`src/rtl/mem_port_arbiter.sv`:
```
// mem_port_arbiter
// Shares the single-port unified memory between the CPU controller (port 0)
// and a secondary master such as the loader or debug port (port 1).
// One access is in flight at a time. The memory request is registered, ties
// are broken round-robin, and a watchdog aborts accesses the memory never
// completes. stall0 holds the CPU state machine until its access finishes.
module mem_port_arbiter #(
   parameter int AW      = 32,
   parameter int DW      = 32,
   parameter int TIMEOUT = 64
) (
   input  logic          clk,
   input  logic          rst,
   input  logic          req0,
   input  logic          we0,
   input  logic [AW-1:0] addr0,
   input  logic [DW-1:0] wdata0,
   input  logic          req1,
   input  logic          we1,
   input  logic [AW-1:0] addr1,
   input  logic [DW-1:0] wdata1,
   output logic          ack0,
   output logic          ack1,
   output logic          err0,
   output logic          err1,
   output logic [DW-1:0] rdata0,
   output logic [DW-1:0] rdata1,
   output logic          stall0,
   output logic          mem_req,
   output logic          mem_we,
   output logic [AW-1:0] mem_addr,
   output logic [DW-1:0] mem_wdata,
   input  logic [DW-1:0] mem_rdata,
   input  logic          mem_ready
);

   localparam logic [1:0] IDLE  = 2'd0;
   localparam logic [1:0] BUSY0 = 2'd1;
   localparam logic [1:0] BUSY1 = 2'd2;

   // The wait counter only has to reach TIMEOUT-1, so it is sized for that.
   localparam int            CW          = (TIMEOUT > 1) ? $clog2(TIMEOUT) : 1;
   localparam logic [CW-1:0] LAST_CNT    = CW'((TIMEOUT > 0) ? TIMEOUT - 1 : 0);
   localparam bit            WATCHDOG_ON = (TIMEOUT != 0);

   logic [1:0]    state;
   logic          prio;
   logic [CW-1:0] waitCnt;

   logic cand0;
   logic cand1;
   logic grant0;
   logic grant1;
   logic busy;
   logic busyPort;
   logic finish;
   logic timedOut;

   // Pick the port to serve from IDLE; a port being acked or aborted this cycle
   // is not yet eligible, which keeps one idle memory cycle between accesses.
   always_comb begin
      cand0  = req0 & ~ack0 & ~err0;
      cand1  = req1 & ~ack1 & ~err1;
      grant0 = 1'b0;
      grant1 = 1'b0;
      if (state == IDLE) begin
         grant0 = cand0 & (~cand1 | ~prio);
         grant1 = cand1 & (~cand0 | prio);
      end
   end

   // Decide whether the access in flight ends this cycle; memory completion
   // beats the watchdog when both happen together, and mem_ready is ignored in IDLE.
   always_comb begin
      busy     = (state == BUSY0) || (state == BUSY1);
      busyPort = (state == BUSY1);
      finish   = busy & mem_ready;
      timedOut = busy & ~mem_ready & WATCHDOG_ON & (waitCnt == LAST_CNT);
   end

   // Track the owner of the memory, the round-robin tie-break and the wait time.
   always_ff @(posedge clk) begin
      if (rst) begin
         state   <= IDLE;
         prio    <= 1'b0;
         waitCnt <= '0;
      end else begin
         case (state)
            IDLE: begin
               if (grant0) begin
                  state   <= BUSY0;
                  waitCnt <= '0;
               end else if (grant1) begin
                  state   <= BUSY1;
                  waitCnt <= '0;
               end
            end
            BUSY0, BUSY1: begin
               if (finish || timedOut) begin
                  state <= IDLE;
                  prio  <= ~busyPort;
               end else begin
                  waitCnt <= waitCnt + CW'(1);
               end
            end
            default: begin
               state <= IDLE;
            end
         endcase
      end
   end

   // Capture the winner's access at grant time and hold it until completion.
   always_ff @(posedge clk) begin
      if (rst) begin
         mem_req   <= 1'b0;
         mem_we    <= 1'b0;
         mem_addr  <= '0;
         mem_wdata <= '0;
      end else if (grant0) begin
         mem_req   <= 1'b1;
         mem_we    <= we0;
         mem_addr  <= addr0;
         mem_wdata <= wdata0;
      end else if (grant1) begin
         mem_req   <= 1'b1;
         mem_we    <= we1;
         mem_addr  <= addr1;
         mem_wdata <= wdata1;
      end else if (finish || timedOut) begin
         mem_req   <= 1'b0;
      end
   end

   // Return one-cycle completion/abort pulses and keep the last read data per port.
   always_ff @(posedge clk) begin
      if (rst) begin
         ack0   <= 1'b0;
         ack1   <= 1'b0;
         err0   <= 1'b0;
         err1   <= 1'b0;
         rdata0 <= '0;
         rdata1 <= '0;
      end else begin
         ack0 <= finish & ~busyPort;
         ack1 <= finish & busyPort;
         err0 <= timedOut & ~busyPort;
         err1 <= timedOut & busyPort;
         if (finish && !mem_we && !busyPort) begin
            rdata0 <= mem_rdata;
         end
         if (finish && !mem_we && busyPort) begin
            rdata1 <= mem_rdata;
         end
      end
   end

   // The CPU waits while its request is outstanding and not yet answered.
   assign stall0 = req0 & ~ack0 & ~err0;

endmodule

```
`config.mk`:
```
export PLATFORM = asap7
export DESIGN_NAME = mem_port_arbiter
export DESIGN_NICKNAME = d
export VERILOG_FILES = /design/src/rtl/mem_port_arbiter.sv
export SDC_FILE = /design/constraint.sdc
export NUM_CORES = 1
export LEC_CHECK = 0
export BUFFER_PORTS_ARGS = -buffer_cell BUFx2_ASAP7_75t_R
export CAP_MARGIN = 30
export CELL_PAD_IN_SITES_DETAIL_PLACEMENT = 0
export CELL_PAD_IN_SITES_GLOBAL_PLACEMENT = 1
export CORE_UTILIZATION = 41
export CORNER = WC
export DETAILED_ROUTE_END_ITERATION = 10
export PLACE_DENSITY = 0.91
export SLEW_MARGIN = 20
export SYNTH_ARGS = -nofsm -noshare
export SYNTH_HDL_FRONTEND = slang
export SYNTH_SLANG_ARGS = --single-unit
export TNS_END_PERCENT = 5
```
`constraint.sdc`:
```
# times in ps, capacitances in fF
create_clock -name clk -period 1150 [get_ports clk]
set_clock_uncertainty 5 [all_clocks]
set_input_delay 230 -clock clk [delete_from_list [all_inputs] [get_ports clk]]
set_output_delay 230 -clock clk [all_outputs]
set_load 2 [all_outputs]
```
==> results of run 1 <==
-- worst min-delay path by stage --
| stage | startpoint | end | cells past startpoint |
|---|---|---|---|
| 5_1_grt | mem_wdata[30]$_SDFFE_PP0P_ | mem_wdata[30]$_SDFFE_PP0P_ | 2 |
| 3_5_place_dp | mem_wdata[13]$_SDFFE_PP0P_ | mem_wdata[13]$_SDFFE_PP0P_ | 2 |
| 3_3_place_gp | mem_wdata[11]$_SDFFE_PP0P_ | mem_wdata[11]$_SDFFE_PP0P_ | 2 |
| 6_report | mem_wdata[23]$_SDFFE_PP0P_ | mem_wdata[23]$_SDFFE_PP0P_ | 2 |
| 2_1_floorplan | waitCnt[2]$_SDFFE_PP0P_ | waitCnt[2]$_SDFFE_PP0P_ | 2 |
| 4_1_cts | mem_wdata[13]$_SDFFE_PP0P_ | mem_wdata[13]$_SDFFE_PP0P_ | 2 |
-- kinds of logic (layout without fill, tap and decap cells) --
logic type | after synthesis | after routing | synth area share, %
xor gates and xnor gates | 1 | 1 | 0.157
DFF | 143 | 143 | 40.8
AOI/OAI and AO/OA | 281 | 281 | 28.2
and+or+nand+nor | 98 | 98 | 8.53
buffers and inverters | 340 | 492 | 22.3
-- synth_stat cells (all sizes together), types with 2 or more instances --
| cell | n | share of area, % |
|---|---|---|
| INV | 147 | 6.3 |
| AO21 | 135 | 12 |
| AOI21 | 3 | 0.34 |
| OAI21 | 3 | 0.34 |
| DFFHQN | 143 | 41 |
| OR3 | 3 | 0.27 |
| OA211 | 65 | 7.4 |
| OR4 | 3 | 0.30 |
| AND2 | 8 | 0.69 |
| AO33 | 2 | 0.29 |
| BUF | 193 | 16 |
| NOR2 | 6 | 0.51 |
| NAND2 | 5 | 0.43 |
| AO32 | 64 | 7.3 |
| OA21 | 8 | 0.80 |
| OR2 | 65 | 5.6 |
| AND3 | 7 | 0.60 |
-- worst reg2reg max path: cells and delay by family (launching register included) --
kind / cells / stage delay, ps
AND/OR/NAND/NOR: 3 / 246
buffers and inverters: 1 / 128
flip-flops: 1 / 99
AO/OA/AOI/OAI: 1 / 86
-- power by group through the flow --
stage	combinational, µW	sequential [µW]	clock [µW]
final	77.2	137	140
after detailed placement	77.0	141	0
after global placement	76.7	141	0
after floorplan	68.5	141	0
after global routing	81.3	137	145
after CTS	77.2	137	141
-- routing by layer --
layer	vias to the layer above	share of wire [%]	track usage (%)
M3	659	40	14.7
M2	3999	39	22.0
M4	132	16	5.86
M6	0	0	0
M7	-	0	0
M5	4	4.9	3.23
M1	3036	-	-
-- flip-flops by register name, summed over array words and instances (netlist names) --
signal / cells
ack0: 1
ack1: 1
err0: 1
err1: 1
mem_addr: 32
mem_req: 1
mem_wdata: 32
mem_we: 1
prio: 1
rdata0: 32
rdata1: 32
state: 2
waitCnt: 6
-- through the flow --
step | hold WS, ps | cells | utilization, % | cell area [µm²] | total power (µW)
floorplan | 93.1 | 863 | - | 102 | 209
global placement | 88.8 | 1097 | 45.5 | 112 | 218
detailed placement | 89.5 | 1097 | 45.5 | 112 | 218
CTS | 89.7 | 1129 | 48.3 | 119 | 355
global route | 90.8 | 1131 | 48.5 | 119 | 364
finish | 89.3 | 1131 | 48.5 | 119 | 354
-- final cells by class --
cell class                      instances  area (µm²)  share of cell area, %
Clock buffer                           24        5.79                   4.84
Clock inverter                          8        1.25                   1.05
Inverter                              147        6.44                   5.39
Multi-Input combinational cell        380        37.7                   31.5
Sequential cell                       143        41.7                   34.9
Tap cell                              116        3.38                   2.83
Timing Repair Buffer                  313        23.2                   19.4
==> qor.yml, run 1 <==
outcome: "finished clean"
cts_setup_buffers: 0
nets: 1169
dp_hpwl_um: 1750
synth_nets: 1030
ys_warn_count: 1
gr-total-overflow: 0
ys_seq_elements: 143
port_buffers: 301
netlist_area_um2: 102
clock_path_buffers: 2
r2r_end: "mem_wdata[12]$_SDFFE_PP0P_"
clk_latency_ps: 124
crit_fanout: 36
fill_cells: 1282
final_max_slew_viol_count: 0
rsz0062_at_grt: "false"
r2r_start: "state[1]$_SDFFE_PP0P_"
crit_required_ps: 1243
hold_viol: 0
fin_crit_ps: 591
crit_slowest_cell: "BUFx2"
drive_above_1_share_pct: 49.0
setup_viol: 0
drv_cap: 0
crit_type: "reg2reg"
final_common_cell: "BUFx2"
m4_length_um: 396
cts_resized: 0
vias: 7830
seqPwrFrac_pct: 38.7
async_reset_ff_share_pct: 0
io_pins: 302
crit_chain: "AND2x2 -> NAND2x1 -> AND2x2 -> BUFx2 -> AO32x1"
routabilityCongestion: 0.539
combPwrFrac_pct: 21.8
dieArea_um2: 316
synth.distinct_cells: 26
ant_nets: 0
critical_path.top_delay_family: "simple AND/OR/NAND/NOR gates"
drtIter0Drc: 193
cts-buffers-inserted: 17
finalSetupTns_ps: 0
grt_pass1_vias: 7185
wl_per_cell_um: 2.18
start_util_pct: 41.5
diodes: 0
cpPeakStageDelay_ps: 121
fp.dieH_um: 17.8
core_area_um2: 246
dr_wl_m3_um: 983
max-vdd-ir-drop_mv: 1.00
rows: 58
wirelength_m2_um: 970
hold_buffers: 0
grt_max_degree: 66
r2r_slack_ps: 559
startpoint: "state[1]$_SDFFE_PP0P_"
synth_ff_type: "DFFHQNx1"
fin_ws_ps: 559
crit_cells: 5
tightest_slew_ps: 252
final_cell_mix: "309 x BUFx2, 146 x INVx1, 143 x DFFHQNx1"
area_growth_pct: 17.0
power_density_mw_per_mm2: 2960
r2r_cells: 5
cp.arrival_ps: 684
synth_area_per_cell_um2: 0.118
cts_tree: "done"
htreeDepth: 4
drt-total-wl_um: 2470
clk_pin_slew_ps: 24
power_frac_clock_pct: 39.5
drt_pre_antenna_iters: 4
place_ws_ps: 460
route.detailed.drc: 0
p_int_uw: 259
cp-endpoint: "mem_wdata[12]$_SDFFE_PP0P_"
min_path_type: "reg2reg"
die_w_um: 17.8
power_switching_uw: 93.2
root_buffer: "BUFx4"
viasPerCell: 6.92
grt_pass1_wl_um: 3750
end_kind: "register"
slew-limit-headroom_pct: 21.2
path_common_cell: "AND2x2"
clock_sinks: 143
p_leak_uw: 1.54
fmax_mhz: 1690
cp_num_buf_inv: 1
grt_usage_pct: 9.14
synthCells: 863
post-route-period-util_pct: 51.4
ys_seq_area_share_pct: 40.8
critPathLaunchType: "register"
switching_share_pct: 26.3
Power figures use the tool's default switching activity.
==> run 2, diff against run 1 <==
--- a/config.mk
+++ b/config.mk
@@ -5,14 +5,15 @@
 export SDC_FILE = /design/constraint.sdc
 export NUM_CORES = 1
 export LEC_CHECK = 0
+export ABC_AREA = 1
 export BUFFER_PORTS_ARGS = -buffer_cell BUFx2_ASAP7_75t_R
 export CAP_MARGIN = 30
 export CELL_PAD_IN_SITES_DETAIL_PLACEMENT = 0
 export CELL_PAD_IN_SITES_GLOBAL_PLACEMENT = 1
-export CORE_UTILIZATION = 41
+export CORE_UTILIZATION = 35
 export CORNER = WC
 export DETAILED_ROUTE_END_ITERATION = 10
-export PLACE_DENSITY = 0.91
+export PLACE_DENSITY = 0.81
 export SLEW_MARGIN = 20
 export SYNTH_ARGS = -nofsm -noshare
 export SYNTH_HDL_FRONTEND = slang
==> constraint.sdc (replaced) <==
# times in ps, capacitances in fF
create_clock -name clk -period 520 [get_ports clk]
set_clock_uncertainty 5 [all_clocks]
set_input_delay 104 -clock clk [delete_from_list [all_inputs] [get_ports clk]]
set_output_delay 104 -clock clk [all_outputs]
set_load 2 [all_outputs]
==> qor.yml, run 2 <==
outcome: "finished clean"
path_common_cell: "BUFx24"
max-vdd-ir-drop_mv: 2.51  # +150%
crit_fanout: 29  # -19%
synth_ff_type: "DFFHQNx1"
rows: 64  # +10%
critical_path.top_delay_family: "buffers and inverters"
clock_sinks: 143  # unchanged
finalSetupTns_ps: 0  # unchanged
hp-start: "wdata0[8]"
grt_max_degree: 73  # +11%
final_cell_mix: "303 x BUFx2, 174 x INVx1, 143 x DFFHQNx1"
fp.dieH_um: 19.5  # +9.4%
synth-compound-area-share_pct: 30.4  # +2.2 points
min_path_type: "in2reg"
route.detailed.drc: 0  # unchanged
synth_nets: 1007  # -2.2%
io_pins: 302  # unchanged
post-route-period-util_pct: 84.9  # +33 points
synth.distinct_cells: 29  # +12%
final-instance-count-excl-fill: 1196  # +5.7%
cpPeakStageDelay_ps: 93  # -28 ps
die_w_um: 19.5  # +9.4%
r2r_start: "ack0$_SDFF_PP0_"
wl_per_cell_um: 2.09  # -4.4%
tightest_slew_ps: 226  # -25.9 ps
drt-total-wl_um: 2500  # +1.1%
hold_buffers: 0  # unchanged
fill_cells: 1503  # +17%
hold_viol: 0  # unchanged
vias: 7620  # -2.7%
grt_pass1_wl_um: 3870  # +3.2%
r2r_cells: 8  # +3
cp.arrival_ps: 535  # -149 ps
drtIter0Drc: 161  # -17%
async_reset_ff_share_pct: 0  # unchanged
place_inst: 1160  # +5.7%
area_growth_pct: 20.5
drive_above_1_share_pct: 40.8  # -8.1 points
multiInputGateArea_um2: 43.7  # +16%
fmax_mhz: 2270  # +34%
ys_warn_count: 1  # unchanged
synth_fa_ha_area_share_pct: 0  # unchanged
start_util_pct: 35.5  # -6.0 points
ant_nets: 0  # unchanged
synthCells: 840  # -2.7%
hold_path_end: "mem_wdata[8]$_SDFFE_PP0P_"
viasPerCell: 6.37  # -8.0%
cts_setup_buffers: 0  # unchanged
netlist_area_um2: 107  # +4.5%
synth_comb_area_leader: "compound AO/OA/AOI/OAI gates"
rsz0062_at_grt: "false"
crit_type: "reg2reg"
slew-limit-headroom_pct: 29.3  # +8.1 points
end_kind: "register"
drv_cap: 0  # unchanged
grt_usage_pct: 8.02  # -1.1 points
dp_hpwl_um: 1810  # +3.3%
final_max_slew_viol_count: 0  # unchanged
gr-total-overflow: 0  # unchanged
ys_seq_elements: 143  # unchanged
worstHoldPathCells: 3  # +1
cts_resized: 0  # unchanged
synth_most_common_cell: "INVx1"
diodes: 0  # unchanged
cp_num_buf_inv: 3  # +2
cts-buffers-inserted: 17  # unchanged
yosys.area.top_type_share_pct: 39.1  # -1.8 points
yosys-top-cells-area: "DFFHQNx1 39%, OAI22x1 8.7%, AOI21x1 8.5%"
root_buffer: "BUFx4"
clk_latency_ps: 123  # about the same
crit_slowest_cell: "DFFHQNx1"
regArea_um2: 41.7  # unchanged
nets: 1222  # +4.5%
synth_xor_area_share_pct: 0.601  # +0.44 points
r2r_slack_ps: 79  # -480 ps
routabilityCongestion: 0.570  # +5.6%
crit_required_ps: 614  # -629 ps
yosys-top-cells-count: "175 x INVx1, 143 x DFFHQNx1, 84 x NAND2x1, 78 x AOI21x1, 67 x AO21x1"
clock_path_buffers: 2  # unchanged
final_common_cell: "BUFx2"
synth-simple-area-share_pct: 9.99  # +1.5 points
critPathLaunchType: "register"
p_leak_uw: 1.59  # +3.2%
core_area_um2: 300  # +22%
dieArea_um2: 379  # +20%
yosys.area.top_type: "DFFHQNx1"
drt_pre_antenna_iters: 3  # -1
power_density_mw_per_mm2: 6240  # +110%
ys_seq_area_share_pct: 39.1  # -1.8 points
htreeDepth: 4  # unchanged
fin_crit_ps: 441  # -150 ps
port_buffers: 301  # unchanged
cts_tree: "done"
grt_pass1_vias: 7331  # +2.0%
r2r_end: "mem_wdata[22]$_SDFFE_PP0P_"
clk_pin_slew_ps: 24  # about the same
setup_viol: 0  # unchanged
synth_area_per_cell_um2: 0.127  # +7.4%
crit_chain: "NAND2x2 -> NOR2x2 -> OAI21x1 -> BUFx6f -> BUFx24 -> BUFx24 -> OAI22x1 -> AOI21x1"
==> run 2: changes by cell type after synthesis, moves of 5 or more <==
cell | before | now
BUFx2 | 123 | 43
INVx1 | 147 | 175
OR2x2 | 65 | 0
NOR2x2 | 0 | 5
AO21x1 | 134 | 67
OAI22x1 | 0 | 64
OA21x2 | 8 | 1
BUFx3 | 61 | 37
BUFx6f | 2 | 27
AND3x1 | 7 | 2
AOI21x1 | 3 | 78
AO32x1 | 64 | 0
NAND2x1 | 5 | 84
==> run 2: cell families after synthesis <==
group | count (synthesis)
flip-flops | 143
buffers and inverters | 300
XOR/XNOR | 4
AND/OR/NAND/NOR | 114
AO/OA/AOI/OAI | 279
==> run 2: per-layer routing <==
layer	up-vias	wire [µm]	GRT usage, %
M1	3080	-	-
M2	3909	985	17.7
M3	477	994	12.8
M4	154	365	6.08
M5	0	151	3.36
M6	0	0	0
M7	-	0	0
==> run 2: power by group <==
group	internal, µW	switching, µW
combinational	90.5	114
clock	174	109
sequential	300	13.5
total	565	237
==> run 2: stage by stage <==
step	cell area, µm²	setup WS (ps)	hold slack (ps)	util [%]	total power (µW)
after global routing	129	63.2	0.680	42.8	829
after global placement	121	62.1	85.3	40.1	521
after floorplan	107	141	81.3	-	481
after CTS	127	88.1	3.90	42.2	802
after detailed placement	121	62.8	87.1	40.1	522
final	129	78.7	9.47	42.8	803
==> run 2: final cells by class <==
type	count	share of cell area (%)
Inverter	178	6.15
Multi-Input combinational cell	397	34.0
Timing Repair Buffer	318	19.7
Sequential cell	143	32.4
Clock buffer	24	4.11
Tap cell	128	2.90
Clock inverter	8	0.703
==> run 2: worst register-to-register path: cells and delay by family, from the launching register on <==
kind	cells	stage delay, ps
buf+inv	3	172
flops	1	93
compound gates	3	89
simple gates	2	58
==> run 2: worst max-delay path by stage <==
stage                     depth (start not counted)                   from                         end
after floorplan                                   7  state[0]$_SDFFE_PP0P_     rdata1[11]$_SDFFE_PP0P_
after global placement                            7                   req0   mem_addr[19]$_SDFFE_PP0P_
after detailed placement                          7                   req0   mem_addr[19]$_SDFFE_PP0P_
after CTS                                         6  state[0]$_SDFFE_PP0P_  mem_wdata[22]$_SDFFE_PP0P_
after global routing                              6  state[1]$_SDFFE_PP0P_         mem_we$_SDFFE_PP0P_
final                                             8        ack0$_SDFF_PP0_  mem_wdata[22]$_SDFFE_PP0P_
==> run 3, diff against run 2 <==
--- a/config.mk
+++ b/config.mk
@@ -10,10 +10,10 @@
 export CAP_MARGIN = 30
 export CELL_PAD_IN_SITES_DETAIL_PLACEMENT = 0
 export CELL_PAD_IN_SITES_GLOBAL_PLACEMENT = 1
-export CORE_UTILIZATION = 35
+export CORE_UTILIZATION = 39
 export CORNER = WC
 export DETAILED_ROUTE_END_ITERATION = 10
-export PLACE_DENSITY = 0.81
+export PLACE_DENSITY = 0.85
 export SLEW_MARGIN = 20
 export SYNTH_ARGS = -nofsm -noshare
 export SYNTH_HDL_FRONTEND = slang
==> constraint.sdc (replaced) <==
# times in ps, capacitances in fF
create_clock -name clk -period 440 [get_ports clk]
set_clock_uncertainty 5 [all_clocks]
set_input_delay 88 -clock clk [delete_from_list [all_inputs] [get_ports clk]]
set_output_delay 88 -clock clk [all_outputs]
set_load 2 [all_outputs]
==> qor.yml, run 3 (same netlist as run 2, synthesis figures left out) <==
outcome: "finished clean"
max-vdd-ir-drop_mv: 2.56  # +1.9%
rsz0062_at_grt: "false"
p_leak_uw: 1.68  # +5.4%
root_buffer: "BUFx4"
drv_cap: 0  # unchanged
dp_hpwl_um: 1900  # +5.1%
htreeDepth: 4  # unchanged
cp.arrival_ps: 511  # -24 ps
wl_per_cell_um: 1.94  # -7.1%
clock_sinks: 143  # unchanged
drive_above_1_share_pct: 47.9  # +7.1 points
final_cell_mix: "439 x BUFx2, 174 x INVx1, 141 x DFFHQNx1"
route.detailed.drc: 0  # unchanged
clk_latency_ps: 124  # about the same
routabilityCongestion: 0.561  # -1.5%
crit_fanout: 23  # -21%
clock_path_buffers: 2  # unchanged
drt-total-wl_um: 2580  # +3.3%
diodes: 0  # unchanged
start_util_pct: 40.0  # +4.5 points
fmax_mhz: 2380  # +5.1%
nets: 1363  # +12%
io_pins: 302  # unchanged
fin_crit_ps: 420  # -21.3 ps
final-instance-count-excl-fill: 1329  # +11%
hold_viol: 0  # unchanged
cts-buffers-inserted: 17  # unchanged
clk_pin_slew_ps: 29  # +5 ps
area_growth_pct: 29.2
crit_required_ps: 531  # -83 ps
setup_viol: 0  # unchanged
viasPerCell: 6.26  # -1.8%
drtIter0Drc: 142  # -12%
post-route-period-util_pct: 95.5  # +11 points
fill_cells: 1336  # -11%
regArea_um2: 41.7  # about the same
grt_pass1_vias: 8007  # +9.2%
slew-limit-headroom_pct: 48.5  # +19 points
core_area_um2: 267  # -11%
cts_tree: "done"
place_inst: 1166  # +0.52%
critPathLaunchType: "register"
grt_max_degree: 44  # -40%
place_area_um2: 121  # +0.70%
end_kind: "register"
crit_type: "reg2reg"
dieArea_um2: 344  # -9.2%
final_common_cell: "BUFx2"
port_buffers: 301  # unchanged
stdcell_area_um2: 138  # +7.2%
ant_nets: 0  # unchanged
power_density_mw_per_mm2: 6750  # +8.1%
drt_pre_antenna_iters: 4  # +1
multiInputGateArea_um2: 43.7  # unchanged
die_w_um: 18.5  # -4.7%
worstHoldPathCells: 4  # +1
vias: 8318  # +9.2%
fp.dieH_um: 18.5  # -4.7%
final_max_slew_viol_count: 0  # unchanged
r2r_cells: 7  # -1
grt_pass1_wl_um: 4020  # +3.7%
gr-total-overflow: 0  # unchanged
grt_usage_pct: 9.01  # +0.99 points
tightest_slew_ps: 165  # -61.5 ps
finalSetupTns_ps: 0  # unchanged
min_path_type: "in2reg"
rows: 60  # -6.3%
## run 3: area by class of cell
class / count / area share (%)
Sequential cell: 143 / 30.3
Multi-Input combinational cell: 397 / 31.7
Tap cell: 120 / 2.54
Inverter: 178 / 5.73
Timing Repair Buffer: 459 / 24.8
Clock inverter: 14 / 2.37
Clock buffer: 18 / 2.53
## run 3: repair_timing
item | CTS | global route
endpoints found under the setup margin | 0 | 15
hold endpoints to repair | 67 | 0
setup buffers | 0 | 0
hold buffers | 131 | 0
gates resized for setup | 0 | 2
## run 3: path summary, 6_finish.rpt
check	startpoint	end	slack, ps
min	wdata1[20]	mem_wdata[20]$_SDFFE_PP0P_	14
max	state[0]$_SDFFE_PP0P_	mem_addr[29]$_SDFFE_PP0P_	20
min reg2reg	waitCnt[5]$_SDFFE_PP0P_	waitCnt[5]$_SDFFE_PP0P_	86
max reg2reg	state[0]$_SDFFE_PP0P_	mem_addr[29]$_SDFFE_PP0P_	20
## run 3: power breakdown
group	leakage, µW	switching [µW]	internal (µW)
registers	0.389	16.1	354
clock network	0.101	148	149
logic	1.19	142	120
total	1.68	306	622
## run 3: routing by layer
layer	global-route usage, %	wire length [µm]	up-vias	share of wire [%]
M1	-	-	3362	-
M2	19.5	942	4220	37
M3	15.7	1090	599	42
M4	6.49	416	135	16
M5	3.04	131	2	5.1
M6	0	0	0	0
M7	0	0	-	0
## run 3: per-stage QoR
stage	hold WS, ps	setup slack, ps	util, %	total power (µW)
2_1_floorplan	81.3	60.5	-	568
3_3_place_gp	85.2	43.4	45.5	618
3_5_place_dp	86.2	39.5	45.5	618
4_1_cts	10.8	9.13	51.6	936
5_1_grt	5.14	6.22	51.7	961
6_report	13.8	20.0	51.7	931
## run 3: worst max-delay path, cell delays in order (launching register included)
cell,delay [ps]
DFFHQNx2,115
AND2x2,50
INVx1,21
NOR2x2,23
BUFx3,79
OAI22x1,35
BUFx2,38
AOI21x1,18
